--- src/rtl/cam_frame_capture.sv ---
// Camera-side frame buffer writer: synchronises an RGB444 byte stream, assembles
// 12-bit pixels, decimates the sensor frame and writes kept pixels linearly.
module cam_frame_capture #(
  parameter int c_img_cols    = 80,
  parameter int c_img_rows    = 60,
  parameter int c_img_pxls    = c_img_cols * c_img_rows,
  parameter int c_nb_img_pxls = 13,
  parameter int c_cam_cols    = 640,
  parameter int c_cam_rows    = 480,
  parameter int c_dec_log2    = 3,
  parameter int c_nb_buf      = 12
) (
  input  logic                     clk,
  input  logic                     rst,
  input  logic                     capture_en,
  input  logic                     cam_pclk,
  input  logic                     cam_vsync,
  input  logic                     cam_href,
  input  logic [7:0]               cam_data,
  output logic                     wr_en,
  output logic [c_nb_img_pxls-1:0] wr_addr,
  output logic [c_nb_buf-1:0]      wr_pxl,
  output logic                     busy,
  output logic                     frame_done,
  output logic                     frame_err
);

  localparam int c_nb_col = $clog2(c_cam_cols + 1);
  localparam int c_nb_row = $clog2(c_cam_rows + 1);
  localparam int c_nb_cnt = $clog2(c_img_pxls + 1);

  localparam logic [c_nb_col-1:0] c_col_max = c_nb_col'(c_cam_cols);
  localparam logic [c_nb_row-1:0] c_row_max = c_nb_row'(c_cam_rows);
  localparam logic [c_nb_cnt-1:0] c_cnt_max = c_nb_cnt'(c_img_pxls);
  localparam logic [c_nb_col-1:0] c_col_one = c_nb_col'(1);
  localparam logic [c_nb_row-1:0] c_row_one = c_nb_row'(1);
  localparam logic [c_nb_cnt-1:0] c_cnt_one = c_nb_cnt'(1);

  typedef enum logic [1:0] {
    st_idle     = 2'd0,
    st_wait_sof = 2'd1,
    st_frame    = 2'd2
  } state_t;

  state_t state_r, next_state_s;

  logic       pclk_s1_r, pclk_s2_r, pclk_s3_r;
  logic       vsync_s1_r, vsync_s2_r, vsync_s3_r;
  logic       href_s1_r, href_s2_r, href_s3_r;
  logic [7:0] data_s1_r, data_s2_r;

  logic                pclk_rise_s, vs_rise_s, vs_fall_s, href_fall_s;
  logic                clear_s, in_frame_s, eof_s, byte_s, line_end_s;
  logic                dec_hit_s, in_range_s, keep_s, done_s, err_s;
  logic [c_nb_buf-1:0] pixel_s;

  logic                phase_r;
  logic [3:0]          r_hold_r;
  logic [c_nb_col-1:0] cam_col_r;
  logic [c_nb_row-1:0] cam_row_r;
  logic [c_nb_cnt-1:0] wr_cnt_r;

  logic                     wr_en_r;
  logic [c_nb_img_pxls-1:0] wr_addr_r;
  logic [c_nb_buf-1:0]      wr_pxl_r;
  logic                     busy_r, frame_done_r, frame_err_r;

  // Two-stage synchroniser plus edge-history stage for all camera inputs
  always_ff @(posedge clk or posedge rst) begin
    if (rst) begin
      pclk_s1_r  <= 1'b0;
      pclk_s2_r  <= 1'b0;
      pclk_s3_r  <= 1'b0;
      vsync_s1_r <= 1'b0;
      vsync_s2_r <= 1'b0;
      vsync_s3_r <= 1'b0;
      href_s1_r  <= 1'b0;
      href_s2_r  <= 1'b0;
      href_s3_r  <= 1'b0;
      data_s1_r  <= 8'h00;
      data_s2_r  <= 8'h00;
    end else begin
      pclk_s1_r  <= cam_pclk;
      pclk_s2_r  <= pclk_s1_r;
      pclk_s3_r  <= pclk_s2_r;
      vsync_s1_r <= cam_vsync;
      vsync_s2_r <= vsync_s1_r;
      vsync_s3_r <= vsync_s2_r;
      href_s1_r  <= cam_href;
      href_s2_r  <= href_s1_r;
      href_s3_r  <= href_s2_r;
      data_s1_r  <= cam_data;
      data_s2_r  <= data_s1_r;
    end
  end

  assign pclk_rise_s = pclk_s2_r & ~pclk_s3_r;
  assign vs_rise_s   = vsync_s2_r & ~vsync_s3_r;
  assign vs_fall_s   = ~vsync_s2_r & vsync_s3_r;
  assign href_fall_s = ~href_s2_r & href_s3_r;

  // FSM state register
  always_ff @(posedge clk or posedge rst) begin
    if (rst) begin
      state_r <= st_idle;
    end else begin
      state_r <= next_state_s;
    end
  end

  // FSM next-state logic; capture_en only matters when idle or at end of frame
  always_comb begin
    next_state_s = state_r;
    case (state_r)
      st_idle: begin
        if (capture_en) next_state_s = st_wait_sof;
        else            next_state_s = st_idle;
      end
      st_wait_sof: begin
        if (vs_fall_s) next_state_s = st_frame;
        else           next_state_s = st_wait_sof;
      end
      st_frame: begin
        if (vs_rise_s) begin
          if (capture_en) next_state_s = st_wait_sof;
          else            next_state_s = st_idle;
        end else begin
          next_state_s = st_frame;
        end
      end
      default: next_state_s = st_idle;
    endcase
  end

  // FSM output decode: counter clear on WAIT_SOF entry, byte/line/keep strobes
  always_comb begin
    clear_s    = 1'b0;
    in_frame_s = 1'b0;
    case (state_r)
      st_idle: begin
        clear_s    = capture_en;
        in_frame_s = 1'b0;
      end
      st_wait_sof: begin
        clear_s    = 1'b0;
        in_frame_s = 1'b0;
      end
      st_frame: begin
        clear_s    = vs_rise_s & capture_en;
        in_frame_s = 1'b1;
      end
      default: begin
        clear_s    = 1'b0;
        in_frame_s = 1'b0;
      end
    endcase

    eof_s      = in_frame_s & vs_rise_s;
    byte_s     = in_frame_s & ~vs_rise_s & href_s2_r & pclk_rise_s;
    line_end_s = in_frame_s & ~vs_rise_s & href_fall_s;
    dec_hit_s  = (cam_col_r[c_dec_log2-1:0] == {c_dec_log2{1'b0}}) &&
                 (cam_row_r[c_dec_log2-1:0] == {c_dec_log2{1'b0}});
    in_range_s = (cam_col_r < c_col_max) && (cam_row_r < c_row_max) &&
                 (wr_cnt_r < c_cnt_max);
    keep_s     = byte_s & phase_r & dec_hit_s & in_range_s;
    done_s     = eof_s & (wr_cnt_r == c_cnt_max);
    err_s      = eof_s & (wr_cnt_r != c_cnt_max);
    pixel_s    = c_nb_buf'({r_hold_r, data_s2_r});
  end

  // Byte phase, red-nibble hold and saturating sensor position counters
  always_ff @(posedge clk or posedge rst) begin
    if (rst) begin
      phase_r   <= 1'b0;
      r_hold_r  <= 4'h0;
      cam_col_r <= {c_nb_col{1'b0}};
      cam_row_r <= {c_nb_row{1'b0}};
    end else if (clear_s) begin
      phase_r   <= 1'b0;
      cam_col_r <= {c_nb_col{1'b0}};
      cam_row_r <= {c_nb_row{1'b0}};
    end else if (line_end_s) begin
      phase_r   <= 1'b0;
      cam_col_r <= {c_nb_col{1'b0}};
      if (cam_row_r != c_row_max) cam_row_r <= cam_row_r + c_row_one;
    end else if (byte_s) begin
      if (!phase_r) begin
        r_hold_r <= data_s2_r[3:0];
        phase_r  <= 1'b1;
      end else begin
        phase_r <= 1'b0;
        if (cam_col_r != c_col_max) cam_col_r <= cam_col_r + c_col_one;
      end
    end
  end

  // Write count doubles as the linear buffer address
  always_ff @(posedge clk or posedge rst) begin
    if (rst) begin
      wr_cnt_r <= {c_nb_cnt{1'b0}};
    end else if (clear_s) begin
      wr_cnt_r <= {c_nb_cnt{1'b0}};
    end else if (keep_s) begin
      wr_cnt_r <= wr_cnt_r + c_cnt_one;
    end
  end

  // Registered outputs; address and data hold between writes
  always_ff @(posedge clk or posedge rst) begin
    if (rst) begin
      wr_en_r      <= 1'b0;
      wr_addr_r    <= {c_nb_img_pxls{1'b0}};
      wr_pxl_r     <= {c_nb_buf{1'b0}};
      busy_r       <= 1'b0;
      frame_done_r <= 1'b0;
      frame_err_r  <= 1'b0;
    end else begin
      wr_en_r      <= keep_s;
      busy_r       <= (next_state_s == st_frame);
      frame_done_r <= done_s;
      frame_err_r  <= err_s;
      if (clear_s) begin
        wr_addr_r <= {c_nb_img_pxls{1'b0}};
      end else if (keep_s) begin
        wr_addr_r <= c_nb_img_pxls'(wr_cnt_r);
        wr_pxl_r  <= pixel_s;
      end
    end
  end

  assign wr_en      = wr_en_r;
  assign wr_addr    = wr_addr_r;
  assign wr_pxl     = wr_pxl_r;
  assign busy       = busy_r;
  assign frame_done = frame_done_r;
  assign frame_err  = frame_err_r;

endmodule

--- config.mk ---
export PLATFORM = asap7
export DESIGN_NAME = cam_frame_capture
export DESIGN_NICKNAME = d
export VERILOG_FILES = /design/src/rtl/cam_frame_capture.sv
export SDC_FILE = /design/constraint.sdc
export NUM_CORES = 1
export LEC_CHECK = 0
export ABC_AREA = 0
export BUFFER_PORTS_ARGS = -buffer_cell BUFx2_ASAP7_75t_R
export CAP_MARGIN = 20
export CORE_MARGIN = 1
export CORE_UTILIZATION = 30
export CORNER = WC
export DETAILED_ROUTE_END_ITERATION = 10
export PLACE_DENSITY = 0.58
export SETUP_SLACK_MARGIN = 5.0
export SLEW_MARGIN = 20
export SYNTH_ARGS = -nofsm -noshare
export SYNTH_HDL_FRONTEND = slang
export SYNTH_SLANG_ARGS = --single-unit
export TNS_END_PERCENT = 50
--- constraint.sdc ---
# times in ps, capacitances in fF
create_clock -name clk -period 1027 [get_ports clk]
set_clock_uncertainty 15 [all_clocks]
set_input_delay 51.35 -clock clk [delete_from_list [all_inputs] [get_ports clk]]
set_output_delay 51.35 -clock clk [all_outputs]
set_load 5 [all_outputs]
--- asap7_excerpts/config.mk ---
# Excerpt of asap7/config.mk
# A value set with ?= is a default, which the design's own settings replace.
export DONT_USE_CELLS          = *x1p*_ASAP7* *xp*_ASAP7*
export DONT_USE_CELLS          += SDF* ICG*
export PLACE_DENSITY ?= 0.60
export MIN_ROUTING_LAYER       ?= M2
export MIN_CLK_ROUTING_LAYER   ?= M4
export MAX_ROUTING_LAYER       ?= M7
--- asap7_excerpts/tech.lef ---
# Excerpt of asap7/lef/asap7_tech_1x_201209.lef
LAYER M1
  TYPE ROUTING ;
  DIRECTION VERTICAL ;
  PITCH 0.036 ;
  WIDTH 0.018 ;
END M1
LAYER M2
  TYPE ROUTING ;
  DIRECTION HORIZONTAL ;
  WIDTH 0.018 ;
  PITCH 0.045 0.036 ;
END M2
LAYER M3
  TYPE ROUTING ;
  DIRECTION VERTICAL ;
  PITCH 0.036 ;
  WIDTH 0.018 ;
END M3
LAYER M4
  TYPE ROUTING ;
  DIRECTION HORIZONTAL ;
  PITCH 0.048 ;
  WIDTH 0.024 ;
END M4
LAYER M5
  TYPE ROUTING ;
  DIRECTION VERTICAL ;
  PITCH 0.048 ;
  WIDTH 0.024 ;
END M5
LAYER M6
  TYPE ROUTING ;
  DIRECTION HORIZONTAL ;
  PITCH 0.064 ;
  WIDTH 0.032 ;
END M6
LAYER M7
  TYPE ROUTING ;
  DIRECTION VERTICAL ;
  PITCH 0.064 ;
  WIDTH 0.032 ;
  TYPE ROUTING ;
  DIRECTION VERTICAL ;
END M7
# Excerpt of asap7/lef/asap7sc7p5t_28_R_1x_220121a.lef
SITE asap7sc7p5t
  CLASS CORE ;
  SIZE 0.054 BY 0.270 ;
END asap7sc7p5t
--- asap7_excerpts/setRC.tcl ---
# Excerpt of asap7/setRC.tcl
# Resistance in kohm and capacitance in fF, per um of wire. Final timing uses extracted values instead.
set_layer_rc -layer M2 -resistance 4.62311E-02 -capacitance 1.84542E-01
set_layer_rc -layer M3 -resistance 3.63251E-02 -capacitance 1.53955E-01
set_layer_rc -layer M4 -resistance 2.03083E-02 -capacitance 1.89434E-01
set_layer_rc -layer M5 -resistance 1.93005E-02 -capacitance 1.71593E-01
set_layer_rc -layer M6 -resistance 1.18619E-02 -capacitance 1.76146E-01
set_layer_rc -layer M7 -resistance 1.25311E-02 -capacitance 1.47030E-01
set_wire_rc -signal -resistance 3.23151E-02 -capacitance 1.73323E-01
set_wire_rc -clock -resistance 5.13971E-02 -capacitance 1.44549E-01
--- asap7_excerpts/cells.lib ---
/* Parts of the Liberty data used for synthesis and timing (excerpt, values as in the source). It
   holds, for a selection of cell families, the type with the most instances after synthesis of run
   1. It also covers part of the worst setup path after synthesis of run 1. Delay tables are given
   for some arcs of that path. Where several tables fit an arc's edges, the slowest sets its delay;
   tables that set no delay on this path are left out. The other tables are samples, cut to their
   first index points. Units and nominal conditions, the same in each file, are given once. Other
   cells, attributes and tables are omitted. */
/* asap7/lib/NLDM/asap7sc7p5t_INVBUF_RVT_SS_nldm_220122.lib.gz */
library (asap7sc7p5t_INVBUF_RVT_SS_nldm_211120) {
  delay_model : table_lookup;
  capacitive_load_unit (1,ff);
  leakage_power_unit : "1pW";
  time_unit : "1ps";
  voltage_unit : "1V";
  nom_temperature : 100;
  nom_voltage : 0.63;
  operating_conditions (PVT_0P63V_100C) {
    process : 1;
    temperature : 100;
    voltage : 0.63;
  }
  lu_table_template (delay_template_7x7_x1) {
    variable_1 : input_net_transition;
    variable_2 : total_output_net_capacitance;
  }
  cell (BUFx6f_ASAP7_75t_R) {
    area : 0.1458;
    pin (Y) {
      direction : output;
      function : "A";
      timing () {
        related_pin : "A";
        timing_sense : positive_unate;
        timing_type : combinational;
        cell_fall (delay_template_7x7_x1) {
          index_1 ("5, 10, 20, 40, 80, 160, 320");
          index_2 ("2.88, 5.76, 11.52, 23.04, 46.08, 92.16, 184.32");
          values ( \
            "23.4347, 26.8166, 32.4494, 42.4492, 61.4884, 99.0754, 174.014", \
            "25.3251, 28.6431, 34.2268, 44.2316, 63.2571, 100.827, 175.808", \
            "28.8082, 32.1925, 37.8381, 47.8333, 66.8814, 104.484, 179.415", \
            "35.6888, 39.0962, 44.7122, 54.6717, 73.7153, 111.175, 186.126", \
            "45.8207, 49.4843, 55.4354, 65.6246, 84.6795, 122.125, 197.015", \
            "59.1864, 63.2342, 69.599, 80.1976, 99.4632, 136.81, 211.456", \
            "76.2117, 80.7925, 87.8708, 99.0524, 118.571, 156.154, 230.7" \
          );
        }
      }
    }
    pin (A) {
      direction : input;
      capacitance : 1.11924;
    }
  }
  cell (INVx1_ASAP7_75t_R) {
    area : 0.04374;
    leakage_power () {
      value : 707.158;
    }
    pin (Y) {
      direction : output;
      function : "!A";
    }
    pin (A) {
      direction : input;
      capacitance : 0.578766;
    }
  }
}
/* asap7/lib/NLDM/asap7sc7p5t_OA_RVT_SS_nldm_211120.lib.gz */
library (asap7sc7p5t_OA_RVT_SS_nldm_211120) {
  lu_table_template (delay_template_7x7_x1) {
    variable_1 : input_net_transition;
    variable_2 : total_output_net_capacitance;
  }
  power_lut_template (power_template_7x7_x1) {
    variable_1 : input_transition_time;
    variable_2 : total_output_net_capacitance;
  }
  cell (OA21x2_ASAP7_75t_R) {
    area : 0.10206;
    leakage_power () {
      value : 2495.68;
    }
    pin (Y) {
      direction : output;
      function : "(A1 * B) + (A2 * B)";
      internal_power () {
        related_pin : "B";
        when : "(!A1 * A2)";
        rise_power (power_template_7x7_x1) {
          index_1 ("5, 10, 20");
          index_2 ("1.44, 2.88");
          values ( \
            "0.137654, 0.143701", \
            "0.135728, 0.141562", \
            "0.132475, 0.137758" \
          );
        }
      }
    }
    pin (A1) {
      direction : input;
      capacitance : 0.513005;
    }
    pin (A2) {
      direction : input;
      capacitance : 0.542924;
    }
    pin (B) {
      direction : input;
      capacitance : 0.531608;
    }
  }
  cell (OAI21x1_ASAP7_75t_R) {
    area : 0.11664;
    pin (Y) {
      direction : output;
      function : "(!A1 * !A2) + (!B)";
      timing () {
        related_pin : "B";
        timing_sense : negative_unate;
        timing_type : combinational;
        when : "(!A1 * A2)";
        cell_rise (delay_template_7x7_x1) {
          index_1 ("5, 10, 20, 40, 80, 160, 320");
          index_2 ("0.72, 1.44, 2.88, 5.76, 11.52, 23.04, 46.08");
          values ( \
            "8.19309, 10.6471, 15.4318, 24.8415, 43.4322, 80.3532, 154.138", \
            "10.0021, 12.4443, 17.2734, 26.6699, 45.2691, 82.1106, 155.905", \
            "13.127, 16.0985, 20.9088, 30.3401, 48.9148, 85.7386, 159.617", \
            "17.3281, 21.4782, 27.9025, 37.7898, 56.5249, 93.3597, 166.807", \
            "22.5273, 28.4069, 37.5461, 51.2348, 71.7405, 108.416, 181.954", \
            "29.4795, 37.3772, 49.853, 68.9782, 97.3954, 139.059, 212.137", \
            "37.8437, 48.1842, 65.2948, 91.8773, 131.752, 189.849, 273.82" \
          );
        }
      }
    }
    pin (A1) {
      direction : input;
      capacitance : 1.02824;
    }
    pin (A2) {
      direction : input;
      capacitance : 0.874367;
    }
    pin (B) {
      direction : input;
      capacitance : 1.16756;
    }
  }
}
/* asap7/lib/NLDM/asap7sc7p5t_SEQ_RVT_SS_nldm_220123.lib */
library (asap7sc7p5t_SEQ_RVT_SS_nldm_220123) {
  power_lut_template (passive_power_template_7x1) {
    variable_1 : input_transition_time;
  }
  cell (DFFASRHQNx1_ASAP7_75t_R) {
    area : 0.37908;
    leakage_power () {
      value : 4004.39;
    }
    pin (QN) {
      direction : output;
      function : "IQN";
    }
    pin (CLK) {
      direction : input;
      capacitance : 0.433982;
      internal_power () {
        when : "(!D * !RESETN * !SETN * !QN)";
        rise_power (passive_power_template_7x1) {
          index_1 ("5, 10, 20");
          values ( \
            "0.212268, 0.210696, 0.208206" \
          );
        }
      }
    }
    pin (D) {
      direction : input;
      capacitance : 0.527811;
    }
    pin (RESETN) {
      direction : input;
      capacitance : 0.704025;
    }
    pin (SETN) {
      direction : input;
      capacitance : 1.02641;
    }
    ff (IQN,IQNN) {
      clear : "!SETN";
      clocked_on : "CLK";
      next_state : "!D";
      preset : "!RESETN";
    }
  }
}
/* asap7/lib/NLDM/asap7sc7p5t_SIMPLE_RVT_SS_nldm_211120.lib.gz */
library (asap7sc7p5t_SIMPLE_RVT_SS_nldm_211120) {
  lu_table_template (delay_template_7x7_x1) {
    variable_1 : input_net_transition;
    variable_2 : total_output_net_capacitance;
  }
  cell (OR3x1_ASAP7_75t_R) {
    area : 0.08748;
    pin (Y) {
      direction : output;
      function : "(A) + (B) + (C)";
      timing () {
        related_pin : "B";
        timing_sense : positive_unate;
        timing_type : combinational;
        cell_fall (delay_template_7x7_x1) {
          index_1 ("5, 10, 20, 40, 80, 160, 320");
          index_2 ("0.72, 1.44, 2.88, 5.76, 11.52, 23.04, 46.08");
          values ( \
            "42.4077, 47.9222, 56.9502, 72.4398, 101.04, 156.972, 268.35", \
            "43.5176, 49.032, 58.0555, 73.559, 102.169, 158.074, 269.471", \
            "45.6194, 51.1394, 60.1678, 75.676, 104.29, 160.214, 271.598", \
            "49.9718, 55.5064, 64.4964, 80.0209, 108.62, 164.55, 275.939", \
            "57.4705, 63.2275, 72.5394, 88.192, 116.881, 172.776, 284.184", \
            "68.266, 74.3146, 83.9435, 100.062, 129.31, 185.488, 296.961", \
            "84.5039, 91.0734, 101.278, 117.925, 147.395, 203.894, 316.015" \
          );
        }
      }
    }
    pin (A) {
      direction : input;
      capacitance : 0.549179;
    }
    pin (B) {
      direction : input;
      capacitance : 0.510903;
    }
    pin (C) {
      direction : input;
      capacitance : 0.511424;
    }
  }
}
* Use of the excerpt's cells after synthesis of run 1 *
cells by type
  library cell                   number  area (um^2)
  DFFASRHQNx1                    92      34.875
  INVx1                          69      3.018
  OA21x2                         30      3.062
  OR3x1                          12      1.050
  OAI21x1                        9       1.050
  BUFx6f                         3       0.437
  types not in the excerpt (36)  176     19.377
  total                          391     62.869

* Worst setup path after synthesis of run 1, arc by arc *
No wires, ideal clock.

start of the path
  path type = reg2reg
  clock arrival at the launching flip-flop = 0.0 ps

arcs
  library cell  timing arc  edges         input slew (ps)  fanout  load (fF)  arc delay (ps)
  DFFASRHQNx1   CLK to QN   rise to rise  0.0              7       4.63       108.7
  INVx3         A to Y      rise to fall  85.7             3       5.80       37.0
  OA211x2       B to Y      fall to fall  39.5             1       1.12       63.0
  BUFx6f        A to Y      fall to fall  22.9             9       5.83       33.3
  AND2x4        A to Y      fall to fall  17.2             5       4.41       35.3
  NAND3x2       C to Y      fall to rise  18.7             6       4.85       37.1
  INVx4         A to Y      rise to fall  54.4             4       4.83       23.8
  BUFx4f        A to Y      fall to fall  24.9             10      7.19       39.7
  OR3x1         B to Y      fall to fall  25.2             1       1.17       50.2
  OAI21x1       B to Y      fall to rise  23.6             1       0.53       13.0

at the end point
  data arrival time = 441.2 ps
  data required time = 972.0 ps
  path slack = 530.8 ps

==> run_results.csv, run 1 <==
group,metric,value,unit
sta,tns,0,ps
sta,relSlewSlack,37.3,%
floorplanning,fp.dieW,16.5,microns
synth,yosysWarnings,1,
synth,synth_common_cells,"DFFASRHQNx1, INVx1, OA21x2",
pwr,vdd_drop_max,0.624,mV
pwr,power_density,1860,nW/um^2
cts,cts-buffers-inserted,9,
drt,num_vias,4132,
synth,yosysSeqAreaShare,55.5,%
placed_design,io_buffer_count,42,
critical_path,cp_data_arrival_time,653,ps
cts,h-tree-depth,3,
layout,multiInputGateArea,23.2,sq um
floorplanning,core,206,sq um
cts,clk_pin_slew,38,ps
critical_path,endpoint_kind,"register",
synth,syn_inst,391,
sta,tightest_slew,201,ps
synth,yosys.cell_types.count,42,
critical_path,r2r_slack,426,ps
pwr,p_leak,745,nW
sta,final-hold-violation-count,0,
drt,ant_nets,0,
drt,wl_m3,564,microns
cts,clock-sinks,92,
sta,finalWorstSetupSlack,426,ps
layout,fin_util,36.8,%
sta,finalSetupViolCount,0,
drt,dr.pass1.iters,3,
cts,cts_tree,"done",
grt,grt_overflow,0,
synth,yosysMostFrequentCell,"DFFASRHQNx1",
sta,fmax,1.67,GHz
cts,cts_root_buf,"BUFx4",
floorplanning,die_area,271,sq um
sta,rsz0062_at_grt,"false",
status,status,"complete, no violations",
synth,ys_async_sr_fraction,100,%
sta,finalMaxSlewViolations,0,
sta,min_period,601,ps
synth,yosys.area.top_type_share,55.5,%
critical_path,path_max_fanout,49,
drt,drt_iter0_drc,111,
cts,clk_latency,94,ps
synth,synth_area,62.9,sq um
floorplanning,rows,53,
placed_design,dp.final_hpwl,762,microns
placed_design,pre_cts_ws,428,ps
layout,drive_above_1_share,30.5,%
layout,fin_cells,667,
drt,wl_m2,429,microns
layout,n_antenna_cell,0,
critical_path,critPathRequiredTime,1079,ps
cts,cts.path.max_buffers,2,
critical_path,critical_path_class,"register to register",
grt,grt_pass1_wl,1.81,mm
placed_design,dp.cells,617,
sta,fin_crit_sh,58.5,%
cts,cts_resized,0,
critical_path,cp-start-kind,"register",
drt,m4_length,61,microns
floorplanning,pin_count,43,
synth,syn_area_per_cell,0.161,sq um
layout,area_delta_synth_final,20.9,%
synth,ys_ff_latch,92,
min_path,hold_class,"input port to async pin",
placed_design,place_congestion,0.547,
layout,nets,572,
job,maxCapViolCount,0,
drt,vias_per_cell,6.19,
synth,synth.largest_area_cell,"DFFASRHQNx1",
synth,synth-main-ff-cell,"DFFASRHQNx1",
drt,drt_wl_total,1.11,mm
drt,wl_per_cell,1.66,microns
layout,fillers,963,
floorplanning,start_util,30.5,%
synth,ys_top_cells_by_area,"DFFASRHQNx1, OA21x2, INVx1, AO21x1, NAND2x1",
drt,drc_errors,0,
cts,post-cts-setup-buffer-count,0,
floorplanning,die_height,16.5,microns
grt,grt_pass1_vias,3888,
grt,grt_max_degree,59,
grt,track_usage,5.27,%
layout,regArea,34.9,sq um
==> final timing paths <==
check | from | end | cells past startpoint
max reg2reg | busy$_DFF_PP0_ | wr_cnt_r[1]$_DFFE_PP0P_ | 7
min in group clk | cam_vsync | vsync_s1_r$_DFF_PP0_ | 4
min | rst | data_s1_r[1]$_DFF_PP0_ | 3
max in group asynchronous | rst | cam_col_r[6]$_DFFE_PP0P_ | 6
max | busy$_DFF_PP0_ | wr_cnt_r[1]$_DFFE_PP0P_ | 7
min reg2reg | data_s1_r[6]$_DFF_PP0_ | data_s2_r[6]$_DFF_PP0_ | 1
==> critical path, stage by stage (launching register included) <==
cell         delay (ps)
DFFASRHQNx1         127
INVx3                22
OA211x2              79
AND2x4               48
NAND3x2              69
INVx4                94
NAND3x2              61
AND3x2               50
==> repair_timing <==
| item | 4_1_cts | 5_1_grt |
|---|---|---|
| endpoints found under the setup margin | 0 | 0 |
| hold buffers | 34 | 0 |
| endpoints found under the hold margin | 68 | 0 |
==> through the flow <==
stage	hold slack, ps	total power [mW]	instance area [sq um]
floorplan	17.5	0.0897	66.8
global placement	43.1	0.0937	71.6
detailed placement	43.2	0.0944	71.6
CTS	8.22	0.142	75.7
global route	7.84	0.147	76.0
finish	11.7	0.141	76.0
==> cells by family (layout without fill, tap and decap cells) <==
logic type      after synthesis  in the layout  share of synthesized area [%]
simple gates                116            116                           19.0
compound gates               94             94                           17.4
flops                        92             92                           55.5
buf+inv                      86            165                           7.56
xor+xnor                      2              2                          0.510
other cells                   1             92                         0.0696
==> registers in the layout, indices dropped and copies added (netlist names), 4 cells and up <==
name       cells
r_hold_r       4
cam_row_r      9
data_s2_r      8
cam_col_r     10
data_s1_r      8
wr_cnt_r      13
wr_pxl        12
wr_addr       13
==> power by group <==
group,internal (mW),switching [mW],leakage [nW]
combinational,0.0112,0.0188,532
sequential,0.0596,0.00405,185
clock,0.0212,0.0257,27.1
total,0.0920,0.0485,745
==> cell usage in the layout (no fill, tap or decap), types with 3 or more instances in the layout <==
master	instances
OA31x2	3
BUFx2	79
BUFx8	3
BUFx4	9
NOR2x1	7
AND4x1	6
AND4x2	3
AND5x1	5
AOI211x1	4
OAI21x1	9
OR4x1	7
OR5x1	5
DFFASRHQNx1	92
AOI21x1	6
OA21x2	30
AND2x2	13
NAND3x2	3
NAND3x1	5
INVx1	68
NAND2x1	21
OR2x2	3
OR3x1	12
AND3x2	4
AO21x1	26
AND3x1	18
OA211x2	7
TIEHIx1	92
INVx4	3
==> final cells by class <==
cell class                      count  share of cell area [%]
Tap cell                          106                    4.07
Clock buffer                       13                    2.00
Clock inverter                      1                   0.115
Tie cell                           92                    5.30
Timing Repair Buffer               80                    7.87
Sequential cell                    92                    45.9
Multi-Input combinational cell    212                    30.5
Inverter                           71                    4.24
==> routing by layer <==
layer	vias up	GRT usage, %	share of wire, %
M7	-	0	0
M6	0	0	0
M5	2	2.61	5.0
M4	42	1.09	5.5
M3	163	10.7	51
M2	2369	11.4	39
M1	1556	-	-
No activity file was read; power rests on OpenSTA's default activity.
==> run 2: changes to the inputs <==
Settings changed: ABC_AREA 0 to 1.
Clock period 1027 ps to 600 ps, I/O delays scaled along.
==> run_results.csv, run 2 <==
group,metric,value,unit
cts,cts-buffers-inserted,9,
placed_design,place_congestion,0.569,
floorplanning,die_height,17.7,microns
pwr,p_leak,892,nW
layout,nets,709,
synth,syn_area_per_cell,0.145,sq um
critical_path,r2r_start,"cam_row_r[2]$_DFFE_PP0P_",
layout,drive_above_1_share,24.6,%
drt,m4_length,80,microns
layout,postLayoutCellArea,88.8,sq um
critical_path,critPathRequiredTime,650,ps
grt,grt_max_degree,51,
critical_path,crit_cells,8,
sta,tns,0,ps
pwr,vdd_drop_max,1.41,mV
critical_path,crit_path_cell_trace,"NAND3x2, INVx2, NAND2x1, NOR2x2, NAND3x2, BUFx6f, NAND2x1, OAI21x1",
critical_path,endpoint_kind,"register",
sta,tightest_slew,201,ps
synth,ys_async_sr_fraction,100,%
cts,cts_resized,0,
critical_path,endpoint,"wr_pxl[5]$_DFFE_PP0P_",
critical_path,path_max_fanout,15,
synth,syn_inst,509,
floorplanning,core,240,sq um
layout,mostFrequentLayoutCells,"NAND2x1, BUFx2, DFFASRHQNx1, TIEHIx1, INVx1",
drt,vias_per_cell,5.56,
critical_path,crit_family,"simple AND/OR/NAND/NOR gates",
floorplanning,start_util,30.6,%
sta,fin_crit_sh,84.2,%
cts,cts.path.max_buffers,2,
drt,ant_nets,0,
synth,synth.largest_area_cell,"DFFASRHQNx1",
pwr,power_density,3940,nW/um^2
critical_path,cp-startpoint,"cam_row_r[2]$_DFFE_PP0P_",
drt,top_layer_used,"M5",
cts,clk_latency,97,ps
critical_path,cp-start-kind,"register",
layout,n_antenna_cell,0,
cts,cts_tree,"done",
min_path,hold_class,"input port to register",
layout,final_common_cell,"NAND2x1",
placed_design,dp.final_hpwl,898,microns
cts,cts_root_buf,"BUFx4",
synth,ys_ff_latch,92,
drt,drt_iter0_drc,65,
status,status,"complete, no violations",
critical_path,path_buf_inv,2,
floorplanning,pin_count,43,
critical_path,critPathSlowestCell,"DFFASRHQNx1",
synth,synth_common_cells,"NAND2x1, DFFASRHQNx1, INVx1",
placed_design,place_area,83.3,sq um
grt,grt_pass1_vias,4487,
synth,synth_area,73.6,sq um
drt,wl_m2,474,microns
critical_path,reg2reg_to,"wr_pxl[5]$_DFFE_PP0P_",
grt,track_usage,5.27,%
drt,wl_m3,668,microns
critical_path,critical_path_class,"register to register",
job,maxCapViolCount,0,
sta,fmax,1.98,GHz
drt,drc_errors,0,
sta,min_period,505,ps
synth,yosys.area.top_type_share,47.4,%
cts,clk_pin_slew,44,ps
critical_path,r2r_slack,95,ps
placed_design,io_buffer_count,42,
floorplanning,rows,57,
drt,dr.pass1.iters,4,
sta,rsz0062_at_grt,"false",
sta,relSlewSlack,37.3,%
cts,h-tree-depth,3,
cts,clock-sinks,92,
critical_path,cp_data_arrival_time,555,ps
synth,synth-main-ff-cell,"DFFASRHQNx1",
layout,area_delta_synth_final,20.7,%
sta,final-hold-violation-count,0,
drt,drt_wl_total,1.25,mm
synth,yosysSeqAreaShare,47.4,%
floorplanning,die_area,312,sq um
grt,grt_pass1_wl,2.11,mm
synth,ys_top_cells_by_area,"DFFASRHQNx1, NAND2x1, OAI21x1, INVx1, NOR2x1",
critical_path,crit_path_max_incr_delay,138,ps
sta,finalMaxSlewViolations,0,
drt,num_vias,4527,
drt,wl_per_cell,1.53,microns
synth,yosysMostFrequentCell,"NAND2x1",
floorplanning,fp.dieW,17.7,microns
synth,yosysWarnings,1,
synth,yosys.cell_types.count,31,
critical_path,reg2reg_depth,8,
grt,grt_overflow,0,
sta,finalSetupViolCount,0,
## run 2: cell types whose count changed in the layout (fill, tap and decap cells not counted), moves of 8 or more
cell	change
NAND2x2	+16
NAND3x1	+11
BUFx2	+14
INVx1	+18
NAND2x1	+88
AOI21x1	+12
OA21x2	-24
OAI21x1	+37
OR3x1	-9
NOR2x1	+33
AO21x1	-17
AND3x1	-8
## run 2: layout make-up
type | instances | area (sq um)
Sequential cell | 92 | 34.9
Timing Repair Buffer | 96 | 7.13
Tap cell | 114 | 3.32
Multi-Input combinational cell | 308 | 33.0
Tie cell | 92 | 4.02
Fill cell | 1159 | 151
Clock inverter | 5 | 0.714
Clock buffer | 11 | 1.30
Inverter | 96 | 4.45
## run 2: timing repair
| action | CTS | global route |
|---|---|---|
| hold endpoints to repair | 53 | 10 |
| hold buffers | 46 | 1 |
| setup buffers | 0 | 0 |
## run 2: power by group
part           switching, mW  internal (mW)
Combinational         0.0786         0.0423
Clock                 0.0515         0.0353
Sequential            0.0231          0.118
Total                  0.153          0.196
## run 2: tightest hold or removal path: stages
cell and delay, ps:
BUFx2 20, AND2x2 28, OAI21x1 16, INVx2 28
NOR2x1 24
## run 2: worst min-delay path by stage
stage | endpoint | startpoint | depth (start not counted) | slack, ps
after global placement | data_s1_r[6]$_DFF_PP0_ | cam_data[6] | 1 | 22
final | cam_row_r[0]$_DFFE_PP0P_ | capture_en | 5 | 8
after CTS | wr_addr[2]$_DFFE_PP0P_ | rst | 4 | 0.3
after global routing | data_s1_r[4]$_DFF_PP0_ | cam_data[4] | 5 | 7
after floorplan | data_s1_r[0]$_DFF_PP0_ | cam_data[0] | 0 | -4
after detailed placement | pclk_s1_r$_DFF_PP0_ | cam_pclk | 1 | 22
## run 2: kinds of logic (layout without fill, tap and decap cells)
kind of cell,after synthesis,in the layout,share of synthesized area (%)
simple gates,218,218,30.4
other cells,1,92,0.0595
buf+inv,108,208,7.71
compound gates,80,80,12.2
xor+xnor,10,10,2.18
flops,92,92,47.4
## run 2: per-layer routing
layer	GRT usage, %	vias to the layer above
M1	-	1821
M2	11.2	2522
M3	11.4	154
M4	2.01	30
M5	1.00	0
M6	0	0
M7	0	-
## run 2: through the flow
stage / setup WS [ps] / util [%] / hold WS, ps / std cells / total power [mW]
global placement: 105 / 34.7 / 21.8 / 751 / 0.262
finish: 94.7 / 37.0 / 7.58 / 814 / 0.350
detailed placement: 101 / 34.7 / 21.9 / 751 / 0.263
CTS: 91.9 / 36.9 / 0.308 / 813 / 0.354
global route: 68.7 / 37.0 / 7.09 / 814 / 0.366
floorplan: 126 / - / -3.86 / 600 / 0.250
==> run 3: changes to the inputs <==
Clock period 600 ps to 530 ps, I/O delays scaled along.
==> run_results.csv, run 3 (synthesis results as in run 2) <==
group,metric,value,unit
drt,num_vias,4575,
floorplanning,start_util,30.6,%
placed_design,io_buffer_count,42,
grt,track_usage,5.17,%
drt,dr.pass1.iters,3,
floorplanning,die_height,17.7,microns
layout,drive_above_1_share,25.1,%
sta,tns,0,ps
drt,ant_nets,0,
layout,area_delta_synth_final,20.8,%
drt,vias_per_cell,5.59,
pwr,clockPowerShare,23.3,%
job,maxCapViolCount,0,
critical_path,cp-start-kind,"register",
pwr,switching_power,0.170,mW
critical_path,reg2reg_depth,9,
drt,drc_errors,0,
critical_path,endpoint_kind,"register",
sta,min_period,488,ps
sta,fin_crit_sh,92.2,%
layout,nets,714,
critical_path,critical_path_class,"register to register",
sta,relSlewSlack,31.3,%
cts,cts-buffers-inserted,9,
pwr,power_density,4440,nW/um^2
critical_path,reg2reg_to,"wr_cnt_r[10]$_DFFE_PP0P_",
placed_design,pre_cts_ws,48.1,ps
pwr,p_leak,897,nW
cts,clock-sinks,92,
layout,fin_util,37.0,%
cts,cts.path.max_buffers,2,
sta,finalMaxSlewViolations,0,
floorplanning,fp.dieW,17.7,microns
grt,grt_overflow,0,
grt,grt_pass1_wl,2.08,mm
cts,clk_pin_slew,40,ps
drt,drt_iter0_drc,61,
drt,drt_wl_total,1.25,mm
sta,final-hold-violation-count,0,
drt,wl_per_cell,1.52,microns
floorplanning,die_area,312,sq um
pwr,power.internal,0.224,mW
pwr,combPwrFrac,36.2,%
grt,grt_max_degree,59,
cts,cts_root_buf,"BUFx4",
status,status,"complete, no violations",
critical_path,critPathRequiredTime,584,ps
critical_path,cp_data_arrival_time,542,ps
pwr,vdd_drop_max,1.41,mV
cts,cts_tree,"done",
layout,n_antenna_cell,0,
sta,fmax,2.05,GHz
floorplanning,core,240,sq um
placed_design,dp.final_hpwl,912,microns
layout,final_common_cell,"NAND2x1",
sta,tightest_slew,220,ps
min_path,hold_class,"input port to async pin",
critical_path,path_max_fanout,9,
cts,h-tree-depth,3,
critical_path,r2r_start,"vsync_s3_r$_DFF_PP0_",
grt,grt_pass1_vias,4455,
cts,clk_latency,96,ps
floorplanning,rows,57,
placed_design,place_congestion,0.560,
critical_path,r2r_slack,42,ps
floorplanning,pin_count,43,
layout,mostFrequentLayoutCells,"NAND2x1, BUFx2, DFFASRHQNx1, TIEHIx1, INVx1",
pwr,sequentialPowerShare,40.4,%
sta,rsz0062_at_grt,"false",
sta,finalWorstSetupSlack,41.5,ps
pwr,switching_share,43.1,%
sta,finalSetupViolCount,0,
## run 3: changes by cell type in the layout (fill, tap and decap cells not counted), sizes merged
cell	before	now
INV	100	99
CKINVDC	1	0
BUF	107	114
## run 3: worst max path at each step
stage                              start                       end  slack (ps)  cells past startpoint
finish              vsync_s3_r$_DFF_PP0_  wr_cnt_r[10]$_DFFE_PP0P_          42                      9
global route        vsync_s3_r$_DFF_PP0_  wr_cnt_r[10]$_DFFE_PP0P_          20                      9
CTS                 vsync_s3_r$_DFF_PP0_  wr_cnt_r[10]$_DFFE_PP0P_          45                      9
detailed placement  vsync_s3_r$_DFF_PP0_  wr_cnt_r[10]$_DFFE_PP0P_          48                      9
global placement    vsync_s3_r$_DFF_PP0_  wr_cnt_r[10]$_DFFE_PP0P_          59                      9
floorplan                            rst            busy$_DFF_PP0_          60                      1
## run 3: layout make-up
type | instances | area (sq um)
inverter | 96 | 4.45
fill | 1178 | 151
timing repair buffer | 101 | 7.57
clock inverter | 3 | 0.248
tap | 114 | 3.32
multi-input combinational | 308 | 33.0
tie | 92 | 4.02
sequential | 92 | 34.9
clock buffer | 13 | 1.41
## run 3: critical path, stage by stage, from the launching register on
cell         delay (ps)
DFFASRHQNx1         113
INVx1                27
NOR2x1               35
OAI21x1              48
INVx2                48
BUFx2                68
AO21x1               47
NOR2x1               19
NAND2x1              17
NAND2x1              22
## run 3: power groups by stage
| stage | clock network, mW | logic, mW | registers [mW] |
|---|---|---|---|
| 6_report | 0.0920 | 0.143 | 0.159 |
| 3_5_place_dp | 0 | 0.139 | 0.163 |
| 5_1_grt | 0.0997 | 0.151 | 0.161 |
| 2_1_floorplan | 0 | 0.122 | 0.161 |
| 3_3_place_gp | 0 | 0.138 | 0.163 |
| 4_1_cts | 0.0950 | 0.144 | 0.160 |
## run 3: routing by layer
layer	global-route usage [%]	up-vias	wire length (microns)
M5	1.46	0	37
M7	0	-	0
M2	11.0	2553	482
M4	1.62	38	68
M3	11.1	153	659
M1	-	1831	-
M6	0	0	0
## run 3: metrics by stage
step | hold WS, ps | area [sq um] | std cells | power, mW
5_1_grt | 6.01 | 88.9 | 819 | 0.412
6_report | 4.67 | 88.9 | 819 | 0.394
4_1_cts | 2.06 | 88.9 | 819 | 0.399
3_3_place_gp | 18.4 | 83.8 | 757 | 0.301
2_1_floorplan | -7.36 | 77.5 | 600 | 0.283
3_5_place_dp | 18.5 | 83.8 | 757 | 0.302
## run 3: what timing repair did
action	in CTS	in global routing
resized for setup	0	0
hold endpoints to repair	68	0
hold buffers	46	0
setup buffers	0	0
